==> config.mk <==
export PLATFORM = asap7
export DESIGN_NAME = fetch_prefetch_queue
export DESIGN_NICKNAME = d
export VERILOG_FILES = /design/src/rtl/fetch_prefetch_queue.sv
export SDC_FILE = /design/constraint.sdc
export NUM_CORES = 1
export LEC_CHECK = 0
export ABC_CLOCK_PERIOD_IN_PS = 370
export BUFFER_PORTS_ARGS = -buffer_cell BUFx2_ASAP7_75t_R
export CORE_ASPECT_RATIO = 0.7
export CORE_MARGIN = 1
export CORE_UTILIZATION = 51
export CORNER = BC
export CTS_BUF_LIST = BUFx4_ASAP7_75t_R
export DETAILED_ROUTE_END_ITERATION = 7
export MAX_ROUTING_LAYER = M5
export PLACE_DENSITY = 0.74
export SLEW_MARGIN = 10
export SYNTH_ARGS = -nofsm -noshare
export SYNTH_HDL_FRONTEND = slang
export SYNTH_SLANG_ARGS = --single-unit
==> constraint.sdc <==
# times in ps, capacitances in fF
create_clock -name clock -period 370 [get_ports clock]
set_input_delay 74 -clock clock [delete_from_list [all_inputs] [get_ports clock]]
set_output_delay 74 -clock clock [all_outputs]
set_load 1 [all_outputs]
==> src/rtl/fetch_prefetch_queue.sv <==
// Decoupled instruction prefetch queue: sequential imem reads, PC-tagged FIFO, redirect flush.
// Optional misaligned-redirect trap enabled by defining FETCH_MISALIGN_CHECK_EN.
module fetch_prefetch_queue #(
  parameter int unsigned DEPTH    = 4,
  parameter logic [31:0] RESET_PC = 32'h0100_0000
) (
  input  logic        clock,
  input  logic        reset,
  output logic        imem_req_valid,
  input  logic        imem_req_ready,
  output logic [31:0] imem_req_addr,
  input  logic        imem_rsp_valid,
  input  logic [31:0] imem_rsp_data,
  input  logic        set_PC,
  input  logic [31:0] new_PC,
  output logic        instr_valid,
  input  logic        instr_ready,
  output logic [31:0] instr,
  output logic [31:0] instr_pc,
  output logic        fetch_misaligned
);

  localparam int PW = $clog2(DEPTH);
  localparam int CW = $clog2(DEPTH) + 1;

  typedef struct packed {
    logic [31:0] data;
    logic [31:0] pc;
  } entry_t;

  entry_t         mem [DEPTH];
  entry_t         shown_q;
  logic [PW-1:0]  head, tail;
  logic [CW-1:0]  occupancy, outstanding, drop_count, in_flight;
  logic [31:0]    fetch_pc, rsp_pc, redirect_pc;
  logic           halted;
  logic           rsp_accept, rsp_drop, push, pop, issue;

  assign rsp_accept = imem_rsp_valid && (outstanding != '0);
  assign rsp_drop   = drop_count != '0;
  assign push       = rsp_accept && !rsp_drop && !set_PC && !reset;
  assign pop        = instr_valid && instr_ready && !set_PC;
  assign issue      = imem_req_valid && imem_req_ready;
  // Requests still owed by imem once this cycle's response (if any) is consumed.
  assign in_flight  = outstanding - CW'(rsp_accept);

  // Slots are reserved at issue time, so every response always finds room.
  assign imem_req_valid = !reset && !set_PC && !halted &&
                          ((occupancy + outstanding) < CW'(DEPTH));
  assign imem_req_addr  = fetch_pc;

  assign instr_valid = occupancy != '0;
  assign instr       = instr_valid ? mem[head].data : shown_q.data;
  assign instr_pc    = instr_valid ? mem[head].pc   : shown_q.pc;

`ifdef FETCH_MISALIGN_CHECK_EN
  logic misaligned_q;

  always_ff @(posedge clock) begin
    if (reset)       misaligned_q <= 1'b0;
    else if (set_PC) misaligned_q <= new_PC[1:0] != 2'b00;
  end

  assign halted      = misaligned_q;
  assign redirect_pc = new_PC;
`else
  assign halted      = 1'b0;
  assign redirect_pc = new_PC & ~32'h3;
`endif
  assign fetch_misaligned = halted;

  // NOTE: the storage array has no reset; only the pointers/occupancy define validity.
  always_ff @(posedge clock) begin
    if (push) mem[tail] <= '{data: imem_rsp_data, pc: rsp_pc};
  end

  // NOTE: all state uses non-blocking assignments so every branch sees pre-edge values.
  always_ff @(posedge clock) begin
    if (reset) begin
      occupancy   <= '0;
      head        <= '0;
      tail        <= '0;
      // Reads already sent to imem still come back; keep counting them and drop them all.
      outstanding <= in_flight;
      drop_count  <= in_flight;
      fetch_pc    <= RESET_PC;
      rsp_pc      <= RESET_PC;
      shown_q     <= '0;
    end else begin
      shown_q     <= '{data: instr, pc: instr_pc};
      outstanding <= in_flight + CW'(issue);
      if (set_PC) begin
        occupancy  <= '0;
        head       <= '0;
        tail       <= '0;
        drop_count <= in_flight;
        fetch_pc   <= redirect_pc;
        rsp_pc     <= redirect_pc;
      end else begin
        if (issue) fetch_pc <= fetch_pc + 32'd4;
        if (rsp_accept) begin
          if (rsp_drop) drop_count <= drop_count - CW'(1);
          else          rsp_pc     <= rsp_pc + 32'd4;
        end
        if (push) tail <= tail + PW'(1);
        if (pop)  head <= head + PW'(1);
        occupancy <= occupancy + CW'(push) - CW'(pop);
      end
    end
  end

`ifndef SYNTHESIS
  always_ff @(posedge clock) begin
    assert (!(imem_rsp_valid && outstanding == '0))
      else $error("imem response with no outstanding request");
  end
`endif

endmodule

==> impl.org, run 1 <==
** STA
- Final slew viol count :: 0
- Number of failing hold endpoints at the final stage :: 0
- Setup repair after global routing could not meet its margin everywhere.
- Fmax achieved :: 2581 MHz
- The worst pin sits at a relative slew slack of 46.81%.
- The worst path in the final design needs a cycle of 387.5 ps, including I/O delays and setup.
- Slew @ Worst Pin :: 170.2 ps
- Setup violations remaining at the end of the flow were counted as 20.
- Of the available clock period, the critical path in the final layout requires 104.7%.
- On the final layout, the worst hold slack is 10.66 ps.
- The clock arrives with 4.806 ps of skew.
- In the post-route analysis, the smallest setup slack over all paths is -17.50 ps.

** Floorplanning
- From bottom edge to top edge, the die measures 21.02 um.
- During I/O placement, the number of pins put on the boundary was 169.
- Area of the die :: 613.1 um^2
- In this run the core area contains 70 standard-cell rows.
- The initial utilization of the core area, before any placement, comes to 51.44%.
- Die width :: 29.17 um
- The core region is 512.3 um^2.

** Placement
- Number of buffers inserted by port buffering :: 163
- Final weighted congestion in routability-driven placement :: 0.5914
- In this run the cell area measured after placement is 271.7 um^2.
- Once detailed placement completed, the half-perimeter wirelength came to 3461 um.

** Detailed routing
- Routed wire length per instance :: 2.226 um
- In the routed design, unresolved DRC markers number 0.
- The first routing iteration left 335 violations.
- Number of vias after detailed routing :: 17.63k
- The detail route stage leaves a number of antenna-violating nets equal to 0.
- The pre-antenna-repair detailed-routing pass consisted of 4 iterations.
- In the routed layout, each cell is associated on average with a via count of 7.457.
- Routed WL :: 5262 um

** Critical path
- End point of the critical path :: instr_pc[4]
- STA classifies the critical path startpoint as a flop.
- STA classifies the critical path endpoint as an output pin.
- Data required time of the worst path :: 296 ps
- Slack of the worst reg-to-reg path :: 87 ps
- The setup path with the least slack is of type reg -> out.
- Worst r2r src :: outstanding[1]
- End of the worst register-to-register path :: mem[1][60]
- Measured in cells, the most critical reg-to-reg path has a length of 7.
- In this run the worst path has a maximum fanout of 124.
- STA puts the critical path data arrival time at 314 ps.

** Power and ir drop
- Part of the power in registers :: 48.3%
- For this design the total switching power over the nets is 0.001286 W.
- Switching part of the total power :: 27.65%
- Combinational cells account for 26.1% of the total power.
- Power spread over the standard cell area amounts to 16420 nW/um^2.
- Summed over all cells, the static leakage comes to 191.2 nW.
- Worst IR Drop VDD :: 5246 uV
- Internal power component :: 0.003364 W
- Per report_power, the clock group accounts for 25.7% of the total.

** Hold path
- Hold WC Path Type :: in -> reg

** Logic synthesis
- Post-Syn Instances :: 2039
- Ranking of synthesized cells by area :: DFFHQNx1_ASAP7_75t_R, AND2x2_ASAP7_75t_R, AO21x1_ASAP7_75t_R
- Sequential area share after synthesis :: 42.82%
- Synthesis inferred 387 register bits.
- Fraction of synthesized cell area taken by the top area cell type :: 42.82%
- The netlist uses 37 different library cells.
- For this run, the number of Yosys warnings is 1.
- Largest area contributor in the synthesized netlist :: DFFHQNx1_ASAP7_75t_R
- Mean cell area of the mapped netlist :: 0.1293 um^2
- In this run the cell area of the synthesized design comes to 263.5 um^2.

** Layout
- Final standard cell area without fillers :: 283.2 um^2
- Count of nets after finishing :: 2221
- The number of antenna diodes in the final layout is 0.
- Synth-to-Final Area Change :: 7.446%
- Cells fill 55.27% of the core in the end.
- Proportion of layout cells with a drive suffix above 1 :: 38.48%

** Clock tree
- The clock tree synthesis step divided the H-tree into 3 levels.
- CTS tree :: built
- Cts-stage hold buffer count :: 0
- Total CTS buffers :: 66
- Master cell of the clock root buffer :: BUFx4_ASAP7_75t_R
- Clock latency on the worst-skew pair, taken at its later pin, is 76 ps.
- In this run the deepest clock path goes through 3 buffers.
- Clock-pin slew was measured on the worst setup and hold paths at 15 ps.
- The tree built by TritonCTS fans out to 387 sinks.

** Global route
- Overall Global Routing Usage :: 13.40%
- Total grt overflow :: 0
- The first global-routing pass estimated 8311 um of wire.
- Number of global-route vias before repair :: 16.76k
- Entering global routing, the biggest net connects 125 pins.

** Status
- Result of the run :: finished, violations left
- The checks that failed: negative setup slack.

** Job
- Max_cap viols :: 0
-- metrics by stage --
step	setup slack [ps]	power [W]	setup TNS, ps	std cells
final	-17.50	0.004650	-206.9	2364
after global routing	-24.36	0.004795	-440.7	2364
after CTS	4.010	0.004663	0	2361
after floorplan	78.26	0.003288	0	2041
after detailed placement	64.69	0.003507	0	2253
after global placement	67.23	0.003491	0	2253
-- power by group through the flow --
stage                     clock (W)  combinational [W]  sequential, W
after global placement            0            0.00120        0.00230
after floorplan                   0            0.00103        0.00226
final                       0.00119            0.00121        0.00224
after global routing        0.00126            0.00128        0.00226
after CTS                   0.00120            0.00121        0.00225
after detailed placement          0            0.00121        0.00230
-- layout by cell type, fill, tap and decap left out, types with 21 or more instances in the layout --
| cell type | Yosys | layout |
|---|---|---|
| OA211x2_ASAP7_75t_R | 130 | 130 |
| OA21x2_ASAP7_75t_R | 82 | 82 |
| BUFx2_ASAP7_75t_R | 125 | 163 |
| AO21x1_ASAP7_75t_R | 216 | 216 |
| OAI21x1_ASAP7_75t_R | 22 | 22 |
| INVx1_ASAP7_75t_R | 178 | 175 |
| BUFx3_ASAP7_75t_R | 31 | 28 |
| NAND2x1_ASAP7_75t_R | 143 | 143 |
| NOR2x1_ASAP7_75t_R | 126 | 126 |
| DFFHQNx1_ASAP7_75t_R | 387 | 384 |
| OR3x1_ASAP7_75t_R | 32 | 32 |
| OR4x1_ASAP7_75t_R | 21 | 21 |
| BUFx4_ASAP7_75t_R | 0 | 96 |
| AND2x2_ASAP7_75t_R | 251 | 251 |
| AOI21x1_ASAP7_75t_R | 154 | 154 |
| AO32x1_ASAP7_75t_R | 25 | 25 |
| XNOR2x2_ASAP7_75t_R | 21 | 21 |
-- flip-flops by register name, summed over array words and instances, names as in the netlist, named ones only --
signal and flops:
head 2, rsp_pc 30, occupancy 3, drop_count 3
tail 2, outstanding 3, shown_q 64, imem_req_addr 30
mem 248
-- final cells by class --
cell class | instances | area, um^2
clock buffers | 96 | 9.798
clock inverters | 10 | 0.6415
fillers | 2530 | 229.2
inverters | 178 | 7.859
multi-input cells | 1305 | 129.4
flip-flops and latches | 387 | 112.9
well taps | 176 | 5.132
tie cells | 3 | 0.1312
repair buffers | 209 | 17.31
-- logic make-up after synthesis --
kind of cell / after synthesis / share of synthesized area [%]
AOI/OAI and AO/OA: 647 / 26.01
adders and majority gates: 1 / 0.07745
and+or+nand+nor: 633 / 21.53
buffers and inverters: 346 / 8.094
DFF: 387 / 42.82
other: 1 / 0.01660
xor gates and xnor gates: 24 / 1.461
-- Yosys cell counts (all sizes together) --
| master | number |
|---|---|
| AND3 | 15 |
| AOI21 | 154 |
| AO21 | 216 |
| AO32 | 25 |
| OAI22 | 3 |
| AOI221 | 1 |
| BUF | 168 |
| DFFHQN | 387 |
| FA | 1 |
| NAND3 | 5 |
| OR2 | 17 |
| NAND2 | 143 |
| INV | 178 |
| NOR2 | 126 |
| AOI211 | 2 |
| NOR3 | 2 |
| OA211 | 130 |
| AO221 | 4 |
| AND2 | 251 |
| AO22 | 5 |
| OR3 | 40 |
| OAI21 | 22 |
| OA22 | 1 |
| XOR2 | 3 |
| OR5 | 9 |
| AOI22 | 2 |
| OR4 | 24 |
| XNOR2 | 21 |
| OA21 | 82 |
| TIELO | 1 |
| AND4 | 1 |
-- critical path, cell delays in order, from the launching register on --
cell and delay (ps):
DFFHQNx2_ASAP7_75t_R 41, BUFx8_ASAP7_75t_R 29, OA211x2_ASAP7_75t_R 63, INVx1_ASAP7_75t_R 7, OA211x2_ASAP7_75t_R 20, AOI21x1_ASAP7_75t_R 9, BUFx2_ASAP7_75t_R 20
-- timing repair --
item	in CTS	in global routing
setup buffers	2	2
setup endpoints to repair	48	49
cloned	0	1
resized for setup	3	10
-- worst min-delay path by stage --
| stage | start | endpoint | cells after the start |
|---|---|---|---|
| 2_1_floorplan | mem[2][11] | mem[2][11] | 1 |
| 6_report | reset | imem_req_addr[31] | 2 |
| 3_5_place_dp | mem[2][18] | mem[2][18] | 1 |
| 5_1_grt | reset | imem_req_addr[31] | 2 |
| 4_1_cts | reset | imem_req_addr[31] | 2 |
| 3_3_place_gp | mem[2][30] | mem[2][30] | 1 |
-- metal layers --
metal / wire, um / track usage [%] / vias to the layer above / part of all wire (%)
M7: 0 / - / - / 0
M6: 0 / - / 0 / 0
M5: 188 / 2.426 / 0 / 3.6
M4: 426 / 2.680 / 219 / 8.1
M3: 2519 / 20.77 / 870 / 48
M2: 2128 / 24.27 / 9527 / 40
M1: - / - / 7012 / -
No activity file was read; power rests on OpenSTA's default activity.
==> inputs of run 2 (changes only) <==
--- a/config.mk
+++ b/config.mk
@@ -7,7 +7,7 @@
 export LEC_CHECK = 0
 export ABC_CLOCK_PERIOD_IN_PS = 370
 export BUFFER_PORTS_ARGS = -buffer_cell BUFx2_ASAP7_75t_R
-export CORE_ASPECT_RATIO = 0.7
+export CORE_ASPECT_RATIO = 1.25
 export CORE_MARGIN = 1
 export CORE_UTILIZATION = 51
 export CORNER = BC
==> run 2 against run 1 <==
The flow now finishes without violations. Combinational power about the same. Clock-buffer cell count is 5 higher. Register-to-register slack gained 7 ps. Die area fell by 0.15%. Wire length fell by 1.7%. Sequential power about the same. Largest cell class unchanged.
==> impl.org, run 2 (same netlist as run 1, synthesis figures left out) <==
** Power and ir drop
- In this run, flip-flops and latches consume 48.0% of the power.
- Part of the total power dissipated in the clock network :: 25.8%
- Internal power component :: 0.003407 W
- In this run the static leakage power is 193.6 nW.
- VDD sags by at most 5058 uV.
- Switching part of the total power :: 27.22%
- Relative contribution of combinational cells to total power :: 26.2%
- Areal power density over the cells :: 16430 nW/um^2
- Switching Power :: 0.001274 W

** Critical path
- Data on the critical path is required at its endpoint by 296 ps.
- Along the worst path, the maximum fanout reaches 44.
- Crit path arrival time :: 295 ps
- Critical Path Source Type :: flop
- CP max stage delay :: 50 ps
- CP most frequent cell :: OA211x2_ASAP7_75t_R
- The worst register-to-register path has a setup slack of 94 ps.
- Crit. End Element :: output pin
- Cells traversed along the worst timing path :: BUFx6f -> BUFx12f -> NAND2x2 -> OA211x2 -> INVx1 -> OA211x2 -> AOI21x1 -> BUFx2
- Crit path kind :: reg -> out
- Among all stages on the critical path, the largest delay is contributed by DFFHQNx3_ASAP7_75t_R.

** Clock tree
- After clock tree synthesis, the flow added hold-fix buffers numbering 0.
- In this run, CTS created clock tree buffers numbering 68.
- CTS tree :: built
- Clock-pin slew was measured on the worst setup and hold paths at 13 ps.
- In this run the clock root is driven by a BUFx4_ASAP7_75t_R.
- Clock H-tree levels :: 3
- Sinks on Clock Net :: 387
- No sink is reached through more buffers than the 3 on the longest clock path.
- Clock latency on the worst-skew pair, taken at its later pin, is 74 ps.

** Layout
- ANT cells :: 0
- Max reg flops :: 248
- Most common cell after layout, fill and taps aside :: DFFHQNx1_ASAP7_75t_R
- Final design utilization :: 55.89%
- For this run, the post-layout net count is 2228.
- Registers with the most flip-flops :: mem: 248 flops, shown_q: 64 flops
- In the final layout, the share of cells above drive strength 1 is 38.82%.
- Ranked by flip-flop count, first place goes to mem.
- Compared with the post-synthesis result, the final layout area differs by 8.110%.
- In the layout the commonest cells are DFFHQNx1_ASAP7_75t_R, AND2x2_ASAP7_75t_R, AO21x1_ASAP7_75t_R, INVx1_ASAP7_75t_R, BUFx2_ASAP7_75t_R.
- For this run, the number of standard cells in the final layout without fillers is 2381.

** Hold path
- The min-delay analysis places its worst path in the category in -> reg.

** Detailed routing
- The detail route stage leaves a number of antenna-violating nets equal to 0.
- Routed wire length per instance :: 2.171 um
- For this run, design rule violations remaining after detail routing come to 0.
- Routed WL :: 5170 um
- Vias/cell :: 7.365
- Initial DRT Pass Iterations :: 4
- In this run, the number of DRC markers left after iteration 0 of detailed routing was 347.
- Number of vias after detailed routing :: 17.54k

** Global route
- The total overflow left after global routing is 0.
- The first global-routing pass estimated 8184 um of wire.
- Overall Global Routing Usage :: 13.07%
- The number of global-route vias before repair was 16.52k.
- Entering global routing, the biggest net connects 70 pins.

** STA
- Unrepaired setup endpoints after global routing :: yes
- Setup Viol. Count Final :: 0
- Worst slew margin :: 24.64%
- The number of max-slew violations in the final report is 0.
- Number of failing hold endpoints at the final stage :: 0
- On the final layout, the worst hold slack is 14.72 ps.
- Slew @ Worst Pin :: 241.2 ps
- Post-route fraction of the period consumed by the critical path :: 99.86%
- Final-layout setup total negative slack :: 0 ps
- Final worst-path setup slack :: 0.5292 ps
- Clock period minus worst slack :: 369.5 ps
- Fmax achieved :: 2707 MHz
- The clock arrives with 4.470 ps of skew.

** Floorplanning
- Vert. Die Dim :: 27.42 um
- The die is 22.33 um wide.
- In this run the count of I/O pins placed on the die edge is 169.
- Area of the die :: 612.2 um^2
- The initialized floorplan defines 93 standard-cell rows.
- Starting density of the core :: 51.69%
- After floorplanning, the core was sized to cover 509.8 um^2.

** Placement
- Detailed placement ended at an HPWL of 3453 um.
- The congestion estimate from routability-driven global placement came to 0.5919.
- # placed instances :: 2267
- In this run the tool buffered the top-level ports with 163 buffer cells.
- Worst Setup Slack post-DPL :: 57.78 ps

** Job
- Max_cap viols :: 0

** Status
- Result of the run :: finished, final reports clean
run 2: worst max-delay path: cells and delay by family, from the launching register on:
| family | cells | cell delay (ps) |
|---|---|---|
| AO/OA/AOI/OAI | 3 | 58 |
| buffers and inverters | 4 | 65 |
| flip-flops | 1 | 50 |
| AND/OR/NAND/NOR | 1 | 20 |
run 2: what timing repair did:
item / in CTS / in global routing
endpoints found under the setup margin: 41 / 46
setup buffers: 2 / 4
pin swaps: 0 / 1
resized for setup: 4 / 13
run 2: routing by layer:
layer	track usage, %	vias to the layer above	wire [um]
M4	2.133	138	432
M7	-	-	0
M3	20.08	846	2500
M5	2.458	0	129
M1	-	7026	-
M6	-	0	0
M2	24.27	9527	2108
run 2: final cells by class:
type	count	area (um^2)
Fill cell	2628	224.9
Inverter	178	7.873
Multi-Input combinational cell	1305	129.5
Sequential cell	387	112.9
Tap cell	186	5.424
Tie cell	3	0.1312
Clock inverter	7	0.4374
Clock buffer	101	10.31
Timing Repair Buffer	214	18.30
run 2: power by group through the flow:
stage | clock network (W) | registers [W] | logic (W)
after CTS | 0.00122 | 0.00225 | 0.00121
after global routing | 0.00128 | 0.00226 | 0.00128
final | 0.00121 | 0.00225 | 0.00123
after detailed placement | 0 | 0.00230 | 0.00121
after floorplan | 0 | 0.00226 | 0.00103
after global placement | 0 | 0.00230 | 0.00120
run 2: through the flow:
stage | total power [W] | area (um^2)
2_1_floorplan | 0.003288 | 263.6
3_3_place_gp | 0.003490 | 273.0
3_5_place_dp | 0.003508 | 273.0
4_1_cts | 0.004683 | 284.0
5_1_grt | 0.004821 | 284.9
6_report | 0.004682 | 284.9
run 2: final timing paths:
check | startpoint | end | cells after the start
max reg2reg | outstanding[1] | mem[0][21] | 8
min | new_PC[17] | rsp_pc[17] | 2
min reg2reg | mem[2][24] | mem[2][24] | 1
max | flop | instr[25] | 8
==> inputs of run 3 (changes only) <==
--- a/config.mk
+++ b/config.mk
@@ -5,16 +5,18 @@
 export SDC_FILE = /design/constraint.sdc
 export NUM_CORES = 1
 export LEC_CHECK = 0
-export ABC_CLOCK_PERIOD_IN_PS = 370
+export ABC_CLOCK_PERIOD_IN_PS = 402
 export BUFFER_PORTS_ARGS = -buffer_cell BUFx2_ASAP7_75t_R
+export CELL_PAD_IN_SITES_DETAIL_PLACEMENT = 1
+export CELL_PAD_IN_SITES_GLOBAL_PLACEMENT = 1
 export CORE_ASPECT_RATIO = 1.25
 export CORE_MARGIN = 1
-export CORE_UTILIZATION = 51
+export CORE_UTILIZATION = 49
 export CORNER = BC
 export CTS_BUF_LIST = BUFx4_ASAP7_75t_R
 export DETAILED_ROUTE_END_ITERATION = 7
 export MAX_ROUTING_LAYER = M5
-export PLACE_DENSITY = 0.74
+export PLACE_DENSITY = 0.85
 export SLEW_MARGIN = 10
 export SYNTH_ARGS = -nofsm -noshare
 export SYNTH_HDL_FRONTEND = slang
==> constraint.sdc (replaced) <==
# times in ps, capacitances in fF
create_clock -name clock -period 402 [get_ports clock]
set_input_delay 80.4 -clock clock [delete_from_list [all_inputs] [get_ports clock]]
set_output_delay 80.4 -clock clock [all_outputs]
set_load 1 [all_outputs]
==> run 3 against run 2 <==
Via count grew 1.3%. Sequential power shrank 8%. Clock-buffer cell count shrank 13. Die area grew 3.7%. Worst setup slack gained 4.0 ps. Hold slack gained 4.4 ps. Flip-flop and latch count is the same. Register-to-register slack gained 21 ps. Non-clock buffer count shrank 14. Global-route usage grew 0.60 points. Power shrank 9.3%. Highest routed layer unchanged.
==> impl.org, run 3 (same netlist as run 1, synthesis figures left out) <==
** Global route
- Number of global-route vias before repair :: 17.64k
- Global routing consumed, on the M4 layer, 2.360% of the routing resources.
- M2 demand-to-capacity share in global routing :: 23.69%
- Entering global routing, the biggest net connects 68 pins.
- The first global-routing pass estimated 8731 um of wire.
- The layer flagged by global routing as most heavily used is M2.
- Summed over all layers, the global routing overflow is 0.
- Global routing used 22.24% of the available M3 tracks.
- Overall Global Routing Usage :: 13.67%

** Floorplanning
- The initial utilization of the core area, before any placement, comes to 49.68%.
- The die covers 635.2 um^2.
- In this run the count of I/O pins placed on the die edge is 169.
- Core Region :: 530.5 um^2
- Vert. Die Dim :: 27.93 um
- Row Count :: 95
- The floorplan step set the die width to 22.74 um.

** Hold path
- Worst Hold Path EP :: imem_req_addr[17]
- Hold WC Path Type :: in -> reg
- The worst hold path begins at new_PC[17].
- The worst hold path passes through 2 cells.

** Layout
- In the final layout, the registers with the most flip-flops are mem: 248 flops, shown_q: 64 flops.
- Fillcell total :: 3624
- Max reg flops :: 248
- Proportion of layout cells with a drive suffix above 1 :: 38.14%
- Area taken by multi-input logic gates :: 129.5 um^2
- The repair_antennas step left the layout with diodes totalling 0.
- For this run, the post-layout net count is 2214.
- Finished Layout Cells :: 2366
- FF/Latch Area :: 112.9 um^2
- Leaving out fill and tap cells, the most frequent cell in the layout is DFFHQNx1_ASAP7_75t_R.
- Compared with the post-synthesis result, the final layout area differs by 6.949%.
- The top cell types in the final layout, fill and taps aside, are DFFHQNx1_ASAP7_75t_R, AND2x2_ASAP7_75t_R, AO21x1_ASAP7_75t_R, INVx1_ASAP7_75t_R, BUFx2_ASAP7_75t_R.
- Largest Register :: mem

** Clock tree
- The number of setup buffers added after CTS is 0.
- TritonCTS built the clock tree.
- The cell sitting at the root of the clock tree is a BUFx4_ASAP7_75t_R.
- The clock drives 387 sinks.
- CTS clock-pin slew for the worst setup and hold paths :: 15 ps
- Max Buffers Root-to-Sink :: 3
- Clock H-tree levels :: 3
- Latest clock arrival within the worst-skew pair :: 76 ps
- Total CTS buffers :: 68

** Detailed routing
- Routed wire length per instance :: 2.339 um
- DRC viols :: 0
- In the routed layout, each cell is associated on average with a via count of 7.508.
- Number of vias after detailed routing :: 17.76k
- Routed WL :: 5535 um
- Antenna viol nets, final :: 0
- Number of design-rule violations left by the first detailed-router iteration :: 355
- Initial DRT Pass Iterations :: 4

** Job
- Max_cap viols :: 0

** Placement
- Port buffering added 163 buffers.
- Final weighted congestion in routability-driven placement :: 0.5961
- # placed instances :: 2263
- DPL Wire Length :: 3713 um

** STA
- Unrepaired setup endpoints after global routing :: no
- Post-route fraction of the period consumed by the critical path :: 98.88%
- Final-layout setup total negative slack :: 0 ps
- Between clock sinks in the finished design, the worst skew comes to 4.789 ps.
- Setup Viol. Count Final :: 0
- Worst slew margin :: 32.75%
- Fmax achieved :: 2516 MHz
- The final number of hold-violating endpoints was 0.
- Clock period minus worst slack :: 397.5 ps
- The number of max-slew violations in the final report came to 0.
- For the pin with the worst max-slew slack, the measured transition is 215.2 ps.

** Critical path
- The critical path is of the reg -> out type.
- Slack of the worst reg-to-reg path :: 114 ps
- End of the worst register-to-register path :: mem[2][2]
- Crit path arrival time :: 317 ps
- Crit. End Element :: output pin
- Data required time of the worst path :: 322 ps
- Worst r2r src :: outstanding[1]
- Counting cells, the worst reg-to-reg path comes to 6.
- STA classifies the critical path startpoint as a flop.
- Critical path fanouts, max :: 53

** Status
- Result of the run :: finished, final reports clean

** Power and ir drop
- Leak :: 188.5 nW
- Worst IR Drop VDD :: 4280 uV
- Areal power density over the cells :: 15060 nW/um^2
==> run 3: where the power goes <==
group          leakage, nW  switching, W  internal [W]
registers             57.6      0.000190       0.00188
logic                  124      0.000476      0.000647
clock network         7.22      0.000526      0.000528
==> run 3: worst max-delay path by stage <==
stage	cells after the start	startpoint	to	slack, ps
2_1_floorplan	11	reset	occupancy[2]	104
5_1_grt	6	occupancy[0]	instr_pc[7]	3
6_report	4	occupancy[1]	instr_pc[4]	5
4_1_cts	6	occupancy[1]	instr[29]	6
3_3_place_gp	9	set_PC	occupancy[2]	74
3_5_place_dp	9	set_PC	occupancy[2]	70
==> run 3: worst max-delay path, cell delays in order, from the launching register on <==
cell,delay (ps)
DFFHQNx2_ASAP7_75t_R,55
AND3x4_ASAP7_75t_R,36
BUFx6f_ASAP7_75t_R,25
AOI21x1_ASAP7_75t_R,32
BUFx2_ASAP7_75t_R,20
==> run 3: layout make-up <==
type | instances | area share, %
Inverter | 178 | 2.783
Timing Repair Buffer | 200 | 5.695
Multi-Input combinational cell | 1305 | 45.94
Tie cell | 3 | 0.04655
Tap cell | 190 | 1.966
Sequential cell | 387 | 40.06
Clock buffer | 88 | 3.186
Clock inverter | 15 | 0.3207
==> run 3: routing by layer <==
layer	routed length, um	up-vias
M3	2757	708
M2	2199	9922
M4	417	141
M5	160	0
M7	0	-
M1	-	6993
M6	0	0
==> run 3: repair_timing <==
action                                  in CTS  in global routing
hold buffers                                 0                  0
gates cloned                                 0                  0
endpoints found under the setup margin      13                 47
resized for setup                            1                  2
pin swaps                                    0                  3
==> run 3: through the flow <==
stage	area [um^2]	worst slack, ps	hold slack [ps]	total power [W]	utilization [%]
floorplan	263.6	103.9	34.64	0.003026	-
global placement	271.8	74.50	35.46	0.003211	51.24
detailed placement	271.8	69.52	35.84	0.003238	51.24
CTS	281.7	6.208	14.26	0.004263	53.11
global route	281.9	3.255	13.05	0.004379	53.13
finish	281.9	4.506	19.08	0.004246	53.13
